<file path="src/rtl/muldiv_pkg.sv">
// Shared encodings for the iterative multiply/divide unit: op codes, FSM states
// and the fixed divide-by-zero quotient.
package muldiv_pkg;

    typedef enum logic [1:0] {
        MD_MULT  = 2'b00,
        MD_MULTU = 2'b01,
        MD_DIV   = 2'b10,
        MD_DIVU  = 2'b11
    } md_op_e;

    typedef enum logic [1:0] {
        ST_IDLE = 2'b00,
        ST_MUL  = 2'b01,
        ST_DIV  = 2'b10,
        ST_DONE = 2'b11
    } md_state_e;

    // Multiply countdown only ever needs MUL_LAT-2 <= 6.
    localparam int MUL_CNT_W = 3;

    // Quotient on divide-by-zero is all ones; replicated to WIDTH at the use site.
    localparam logic DIV0_QUO_FILL = 1'b1;

    function automatic logic is_div_op(input md_op_e op);
        return (op == MD_DIV) || (op == MD_DIVU);
    endfunction

endpackage

</file>
<file path="src/rtl/muldiv_iter_if.sv">
// Request/response bundle between the EX stage (master) and the mul/div unit (slave).
interface muldiv_iter_if
    import muldiv_pkg::*;
#(
    parameter int WIDTH = 32
);
    logic             op_valid;
    logic             op_ready;
    md_op_e           op;
    logic [WIDTH-1:0] a;
    logic [WIDTH-1:0] b;
    logic             res_valid;
    logic             res_ready;
    logic [WIDTH-1:0] res_hi;
    logic [WIDTH-1:0] res_lo;
    logic             busy;

    modport master (
        output op_valid, op, a, b, res_ready,
        input  op_ready, res_valid, res_hi, res_lo, busy
    );

    modport slave (
        input  op_valid, op, a, b, res_ready,
        output op_ready, res_valid, res_hi, res_lo, busy
    );
endinterface

</file>
<file path="src/rtl/muldiv_div_core.sv">
// Restoring shift-subtract divider on operand magnitudes. One quotient bit per
// cycle; the sign fixup is folded combinationally into the final iteration.
module muldiv_div_core
    import muldiv_pkg::*;
#(
    parameter int WIDTH = 32
) (
    input  logic             clk,
    input  logic             rst,
    input  logic             start,
    input  logic             abort,
    input  logic             is_signed,
    input  logic [WIDTH-1:0] a,
    input  logic [WIDTH-1:0] b,
    output logic             done,
    output logic [WIDTH-1:0] quo,
    output logic [WIDTH-1:0] rem
);

    localparam int CNT_W = $clog2(WIDTH + 1);

    logic             active;
    logic [CNT_W-1:0] cnt;
    logic [WIDTH-1:0] prem;
    logic [WIDTH-1:0] pquo;
    logic [WIDTH-1:0] dvs;
    logic [WIDTH-1:0] a_raw;
    logic             neg_q;
    logic             neg_r;
    logic             div0;

    logic [WIDTH-1:0] a_mag;
    logic [WIDTH-1:0] b_mag;
    logic [WIDTH:0]   shifted;
    logic             qbit;
    logic [WIDTH-1:0] prem_nxt;
    logic [WIDTH-1:0] pquo_nxt;

    assign a_mag = (is_signed && a[WIDTH-1]) ? -a : a;
    assign b_mag = (is_signed && b[WIDTH-1]) ? -b : b;

    // The working remainder is WIDTH+1 bits once the next dividend bit is shifted in.
    assign shifted  = {prem, pquo[WIDTH-1]};
    assign qbit     = (shifted >= {1'b0, dvs});
    assign prem_nxt = qbit ? WIDTH'(shifted - {1'b0, dvs}) : shifted[WIDTH-1:0];
    assign pquo_nxt = {pquo[WIDTH-2:0], qbit};

    assign done = active && (cnt == CNT_W'(WIDTH - 1));
    assign quo  = div0 ? {WIDTH{DIV0_QUO_FILL}} : (neg_q ? -pquo_nxt : pquo_nxt);
    assign rem  = div0 ? a_raw : (neg_r ? -prem_nxt : prem_nxt);

    always_ff @(posedge clk) begin
        if (rst) begin
            active <= 1'b0;
            cnt    <= '0;
            prem   <= '0;
            pquo   <= '0;
            dvs    <= '0;
            a_raw  <= '0;
            neg_q  <= 1'b0;
            neg_r  <= 1'b0;
            div0   <= 1'b0;
        end else if (abort) begin
            active <= 1'b0;
        end else if (start) begin
            active <= 1'b1;
            cnt    <= '0;
            prem   <= '0;
            pquo   <= a_mag;
            dvs    <= b_mag;
            a_raw  <= a;
            neg_q  <= is_signed & (a[WIDTH-1] ^ b[WIDTH-1]);
            neg_r  <= is_signed & a[WIDTH-1];
            div0   <= (b == '0);
        end else if (active) begin
            prem <= prem_nxt;
            pquo <= pquo_nxt;
            cnt  <= cnt + 1'b1;
            if (done) active <= 1'b0;
        end
    end

endmodule

</file>
<file path="src/rtl/muldiv_iter.sv">
// Handshaked iterative MULT/MULTU/DIV/DIVU unit producing a HI/LO pair that is
// held until the consumer takes it; flush aborts anything in flight.
module muldiv_iter
    import muldiv_pkg::*;
#(
    parameter int WIDTH   = 32,
    parameter int MUL_LAT = 2
) (
    input  logic         clk,
    input  logic         rst,
    input  logic         flush,
    muldiv_iter_if.slave bus
);

    localparam logic [MUL_CNT_W-1:0] MUL_CNT_INIT =
        (MUL_LAT > 1) ? MUL_CNT_W'(MUL_LAT - 2) : '0;

    md_state_e state, state_nxt;

    logic                 accept;
    logic                 acc_div;
    logic                 acc_mul;
    logic                 op_ready;
    logic                 res_valid;
    logic                 busy;
    logic [MUL_CNT_W-1:0] mcnt;
    logic [WIDTH-1:0]     hi_q;
    logic [WIDTH-1:0]     lo_q;

    logic                 mul_sgn;
    logic [2*WIDTH-1:0]   mul_a;
    logic [2*WIDTH-1:0]   mul_b;
    logic [2*WIDTH-1:0]   prod;

    logic                 div_done;
    logic [WIDTH-1:0]     div_quo;
    logic [WIDTH-1:0]     div_rem;

    assign accept  = bus.op_valid & (state == ST_IDLE) & ~flush;
    assign acc_div = accept & is_div_op(bus.op);
    assign acc_mul = accept & ~is_div_op(bus.op);

    // Extending both operands to 2*WIDTH makes the low half of one unsigned
    // multiply correct for both MULT and MULTU.
    assign mul_sgn = (bus.op == MD_MULT);
    assign mul_a   = {{WIDTH{mul_sgn & bus.a[WIDTH-1]}}, bus.a};
    assign mul_b   = {{WIDTH{mul_sgn & bus.b[WIDTH-1]}}, bus.b};
    assign prod    = mul_a * mul_b;

    muldiv_div_core #(.WIDTH(WIDTH)) u_div (
        .clk       (clk),
        .rst       (rst),
        .start     (acc_div),
        .abort     (flush),
        .is_signed (bus.op == MD_DIV),
        .a         (bus.a),
        .b         (bus.b),
        .done      (div_done),
        .quo       (div_quo),
        .rem       (div_rem)
    );

    always_ff @(posedge clk) begin
        if (rst) state <= ST_IDLE;
        else     state <= state_nxt;
    end

    always_comb begin
        state_nxt = state;
        op_ready  = 1'b0;
        res_valid = 1'b0;
        busy      = 1'b1;
        unique case (state)
            ST_IDLE: begin
                op_ready = 1'b1;
                busy     = 1'b0;
                if (accept) begin
                    if (is_div_op(bus.op)) state_nxt = ST_DIV;
                    else if (MUL_LAT == 1) state_nxt = ST_DONE;
                    else                   state_nxt = ST_MUL;
                end
            end
            ST_MUL:  if (mcnt == '0) state_nxt = ST_DONE;
            ST_DIV:  if (div_done)   state_nxt = ST_DONE;
            ST_DONE: begin
                res_valid = 1'b1;
                if (bus.res_ready) state_nxt = ST_IDLE;
            end
            default: state_nxt = ST_IDLE;
        endcase
        if (flush) state_nxt = ST_IDLE;
    end

    // The product lands in the result registers at acceptance; the FSM only
    // delays when it is exposed as valid.
    always_ff @(posedge clk) begin
        if (rst) begin
            mcnt <= '0;
            hi_q <= '0;
            lo_q <= '0;
        end else begin
            if (acc_mul) begin
                {hi_q, lo_q} <= prod;
                mcnt         <= MUL_CNT_INIT;
            end else if (state == ST_MUL && mcnt != '0) begin
                mcnt <= mcnt - 1'b1;
            end
            if (state == ST_DIV && div_done && !flush) begin
                hi_q <= div_rem;
                lo_q <= div_quo;
            end
        end
    end

    assign bus.op_ready  = op_ready;
    assign bus.res_valid = res_valid;
    assign bus.busy      = busy;
    assign bus.res_hi    = hi_q;
    assign bus.res_lo    = lo_q;

endmodule

</file>
<file path="src/flat_wrapper.sv">
// flat-port wrapper written by rule: the top's interface ports become plain ports
module muldiv_iter_flat import muldiv_pkg::*;
#(
    parameter int WIDTH   = 32,
    parameter int MUL_LAT = 2
)
  (clk, rst, flush, bus_op_valid, bus_op, bus_a, bus_b, bus_res_ready, bus_op_ready, bus_res_valid, bus_res_hi, bus_res_lo, bus_busy);
  muldiv_iter_if #(.WIDTH(WIDTH)) bus_i ();
  input  logic clk;
  input  logic rst;
  input  logic flush;
  input wire logic [$bits(bus_i.op_valid)-1:0] bus_op_valid;
  input wire logic [$bits(bus_i.op)-1:0] bus_op;
  input wire logic [$bits(bus_i.a)-1:0] bus_a;
  input wire logic [$bits(bus_i.b)-1:0] bus_b;
  input wire logic [$bits(bus_i.res_ready)-1:0] bus_res_ready;
  output wire logic [$bits(bus_i.op_ready)-1:0] bus_op_ready;
  output wire logic [$bits(bus_i.res_valid)-1:0] bus_res_valid;
  output wire logic [$bits(bus_i.res_hi)-1:0] bus_res_hi;
  output wire logic [$bits(bus_i.res_lo)-1:0] bus_res_lo;
  output wire logic [$bits(bus_i.busy)-1:0] bus_busy;
  assign bus_i.op_valid = bus_op_valid;
  assign bus_i.op = bus_op;
  assign bus_i.a = bus_a;
  assign bus_i.b = bus_b;
  assign bus_i.res_ready = bus_res_ready;
  assign bus_op_ready = bus_i.op_ready;
  assign bus_res_valid = bus_i.res_valid;
  assign bus_res_hi = bus_i.res_hi;
  assign bus_res_lo = bus_i.res_lo;
  assign bus_busy = bus_i.busy;
  muldiv_iter #(.WIDTH(WIDTH), .MUL_LAT(MUL_LAT)) u_core (.clk(clk), .rst(rst), .flush(flush), .bus(bus_i));
endmodule
</file>
<file path="config.mk">
export PLATFORM = asap7
export DESIGN_NAME = muldiv_iter_flat
export DESIGN_NICKNAME = d
export VERILOG_FILES = /design/src/rtl/muldiv_pkg.sv /design/src/rtl/muldiv_iter_if.sv /design/src/rtl/muldiv_div_core.sv /design/src/rtl/muldiv_iter.sv /design/src/flat_wrapper.sv
export SDC_FILE = /design/constraint.sdc
export NUM_CORES = 2
export LEC_CHECK = 0
export BUFFER_PORTS_ARGS = -buffer_cell BUFx2_ASAP7_75t_R
export CORE_MARGIN = 2
export CORE_UTILIZATION = 50
export CORNER = TC
export DETAILED_ROUTE_END_ITERATION = 6
export MAX_ROUTING_LAYER = M5
export PLACE_DENSITY = 0.75
export SYNTH_ARGS = -nofsm -noshare
export SYNTH_HDL_FRONTEND = slang
export SYNTH_SLANG_ARGS = --single-unit
</file>
<file path="constraint.sdc">
# times in ps, capacitances in fF
create_clock -name clk -period 4230 [get_ports clk]
set_clock_uncertainty 5 [all_clocks]
set_input_delay 846 -clock clk [delete_from_list [all_inputs] [get_ports clk]]
set_output_delay 846 -clock clk [all_outputs]
set_load 0.5 [all_outputs]
</file>
==> impl.org <==
** Clock network
- Maximum root-to-sink buffer count :: 3
- Clock latency on the worst-skew pair, taken at its later pin, is 84 ps.
- Count of H-tree levels built during CTS :: 1
- In this run, CTS created clock tree buffers numbering 13.
- Clock edge transition at the registers on the reported setup and hold paths :: 18 ps
- Clk sink count :: 207
- Once the clock tree was built, the setup fixing pass inserted 0 buffers.
- Buffers inserted to repair hold after CTS numbered 0.
- TritonCTS built the clock tree.
- Cell at the root of the clock tree :: BUFx8
- Gates resized during post-CTS repair numbered 0.

** Worst setup path
- Worst reg2reg path endpoint :: u_core.bus.res_hi[30]$_SDFFE_PP0P_
- The slowest stage of the critical path belongs to the cell FAx1.
- In this run the worst setup path terminates at u_core.bus.res_hi[28]$_SDFFE_PP0P_.
- Source of the worst register-to-register timing path :: u_core.u_div.pquo[31]$_SDFFE_PP0P_
- Register-to-register setup slack :: 3360 ps
- By startpoint and endpoint, the worst setup path is classified as in2reg.
- WP data required :: 4288 ps
- Kind of launch point of the worst setup path :: primary input
- Most frequent cell on the critical path :: INVx1
- The worst setup path is captured at a flip-flop.
- Worst setup path startpoint :: bus_op[1]
- In this run the worst path has a maximum fanout of 27.
- Measured in cells, the most critical reg-to-reg path has a length of 19.
- Arrival time of data at the critical path endpoint :: 2135 ps
- Worst stage delay on the critical path :: 104 ps

** STA
- Setup violations remaining at the end of the flow were counted as 0.
- Setup_tns :: 0 ps
- Post-layout minimum cycle time :: 2077 ps
- Slew Limit Fails :: 0
- Max-slew headroom :: 0.172
- The final hold violation count was 0.
- In the finished design, the share of the clock period the worst path needs comes to 0.491.
- For the pin with the worst max-slew slack, the measured transition is 265 ps.
- Static timing analysis puts the maximum clock frequency at 481 MHz.
- Setup repair after global routing missed its margin :: false

** Drt
- Detailed routing inserted a total of 54570 vias.
- Count of antenna-violating nets left after detailed routing :: 0
- Mean routed wirelength per cell :: 2.51 um
- The routed design has 18500 um of wire.
- After detailed routing, the number of remaining DRC violations is 0.
- Using the TritonRoute via totals, the vias-per-cell ratio works out to 7.39.
- Iteration-0 DRC Markers :: 1527
- Initial DRT Pass Iterations :: 7

** Yosys
- Synth async-reset ratio :: 0
- For this run, the register share of the synthesized area comes to 0.0785.
- Synthesis-stage register bit count :: 207
- For this run, the number of Yosys warnings is 1.
- Dividing the synthesized area by the synthesized cell count gives 0.107 um^2.
- In this run the cell area of the synthesized design comes to 769 um^2.
- After synthesis, the netlist uses 39 different library cells.
- Most used flip-flop cell after synthesis :: DFFHQNx1
- The number of nets in the synthesized netlist is 8294.
- Syn Inst Count :: 7194

** Place
- Number of input and output port buffers inserted :: 137
- Post-DP HPWL :: 14700 um
- At the end of routability-driven placement, the weighted congestion stood at 0.678.

** Global routing
- Global-route wire length before repair :: 28800 um
- For this run, the total global-route usage over all layers was measured as 0.157.
- Via count of the first global-routing pass :: 52565
- Maximum number of pins on one net before global-route repair :: 72
- Summed over all layers, the global routing overflow is 0.

** Floorplanning
- Row count :: 144
- CORE AREA :: 1520 um^2
- Top-Level Pins :: 138
- The die is 43.2 um wide.
- For this configuration, the core starts out at a cell density of 0.505.
- DIE HEIGHT :: 43.2 um
- The die covers 1870 um^2.

** Final layout
- The repair_antennas step left the layout with diodes totalling 0.
- The filler cells instantiated in the layout total 7689.
- # nets final :: 8117
- Of the cells placed in the final design, the portion with a size suffix greater than 1 is 0.354.
- The area growth from synthesis to layout is 0.381%.

** Run
- Max-capacitance violation count :: 0

** Status
- The run finished with clean final reports.

** Min path
- In this run the worst hold path is classified as reg2reg.
## through the flow
stage / area, um^2 / setup WS, ps / utilization / hold WS (ps) / std cells
floorplan: 769 / 2143 / - / 51.3 / 7194
global placement: 766 / 2109 / 0.503 / 54.7 / 7363
detailed placement: 766 / 2078 / 0.503 / 56.2 / 7363
CTS: 772 / 2168 / 0.507 / 56.6 / 7383
global route: 772 / 2109 / 0.507 / 58.5 / 7383
finish: 772 / 2153 / 0.507 / 56.2 / 7383
## cell usage after synthesis (all sizes together) (3+ instances only)
cell type / count / area (um^2)
AND3: 140 / 12.3
NOR3: 6 / 0.962
AOI221: 4 / 0.816
AOI211: 43 / 7.52
OAI21: 76 / 8.86
NAND2: 284 / 24.8
OA21: 142 / 14.5
AO31: 3 / 0.700
OA211: 148 / 17.3
BUF: 397 / 29.0
FA: 1029 / 210
OR2: 91 / 7.96
XNOR2: 419 / 67.2
XOR2: 178 / 28.5
OR5: 4 / 0.467
AND5: 6 / 0.700
OR3: 133 / 11.6
MAJ: 134 / 17.6
AND4: 37 / 3.78
OR4: 19 / 1.94
INV: 2015 / 88.1
AOI22: 6 / 0.875
AOI21: 58 / 6.77
AO221: 42 / 6.12
DFFHQN: 207 / 60.4
AO22: 18 / 2.36
AO32: 18 / 2.10
AO21: 224 / 19.6
NOR2: 165 / 14.4
NAND3: 4 / 0.642
AND2: 1137 / 99.5
## layout by cell type (no fill, tap or decap), types with 133 or more instances in the layout
master,n
XNOR2x2,418
BUFx2,137
NOR2x1,165
DFFHQNx1,207
MAJx2,134
OA211x2,148
XOR2x2,178
AND3x1,139
OA21x2,142
AND2x2,1137
FAx1,1029
OR3x1,133
INVx1,2014
AO21x1,223
NAND2x1,284
## layer usage
layer,vias up,routed length [um],GRT usage
M1,18475,-,-
M2,31288,5450,0.269
M3,4467,9390,0.256
M4,340,3100,0.0380
M5,0,598,0.0228
M6,0,0,-
M7,-,0,-
## cell type report
class | count | area [um^2] | area share
multi-input cells | 4575 | 591 | 0.766
inverters | 2015 | 88.2 | 0.114
flip-flops and latches | 207 | 60.4 | 0.0782
repair buffers | 205 | 15.9 | 0.0207
well taps | 361 | 10.5 | 0.0136
clock buffers | 16 | 4.17 | 0.00540
clock inverters | 4 | 1.27 | 0.00164
## kinds of logic after synthesis
kind of cell,synth area share
buffers and inverters,0.152
AND/OR/NAND/NOR,0.233
adder cells (fa/ha/maj),0.296
AO/OA/AOI/OAI,0.115
XOR/XNOR,0.125
flip-flops,0.0785
## worst min path at each step
stage,startpoint,to,cells after the start
finish,u_core.bus.res_hi[5]$_SDFFE_PP0P_,u_core.bus.res_hi[5]$_SDFFE_PP0P_,1
global route,u_core.bus.res_hi[5]$_SDFFE_PP0P_,u_core.bus.res_hi[5]$_SDFFE_PP0P_,1
CTS,u_core.bus.res_hi[5]$_SDFFE_PP0P_,u_core.bus.res_hi[5]$_SDFFE_PP0P_,1
detailed placement,u_core.bus.res_hi[5]$_SDFFE_PP0P_,u_core.bus.res_hi[5]$_SDFFE_PP0P_,1
global placement,u_core.bus.res_hi[8]$_SDFFE_PP0P_,u_core.bus.res_hi[8]$_SDFFE_PP0P_,1
floorplan,u_core.bus.res_hi[8]$_SDFFE_PP0P_,u_core.bus.res_hi[8]$_SDFFE_PP0P_,1
## state kept, by name, indices dropped and copies added (netlist names)
signal               cells
u_core.bus.res_hi       32
u_core.u_div.prem       32
u_core.u_div.dvs        32
u_core.u_div.neg_r       1
u_core.u_div.div0        1
u_core.state             2
u_core.u_div.cnt         6
u_core.u_div.neg_q       1
u_core.u_div.active      1
u_core.mcnt              3
u_core.bus.res_lo       32
u_core.u_div.pquo       32
u_core.u_div.a_raw      32
## worst max-delay path, delay by kind of cell
kind            cells  cell delay, ps
compound gates      7             195
xor+xnor            3             144
buf+inv             9             381
fa+ha+maj           5             332
simple gates        5             195
Power is left out: the tool's default activity adds up to more than one toggle a clock period on the data nets, which glitch-free logic cannot reach.
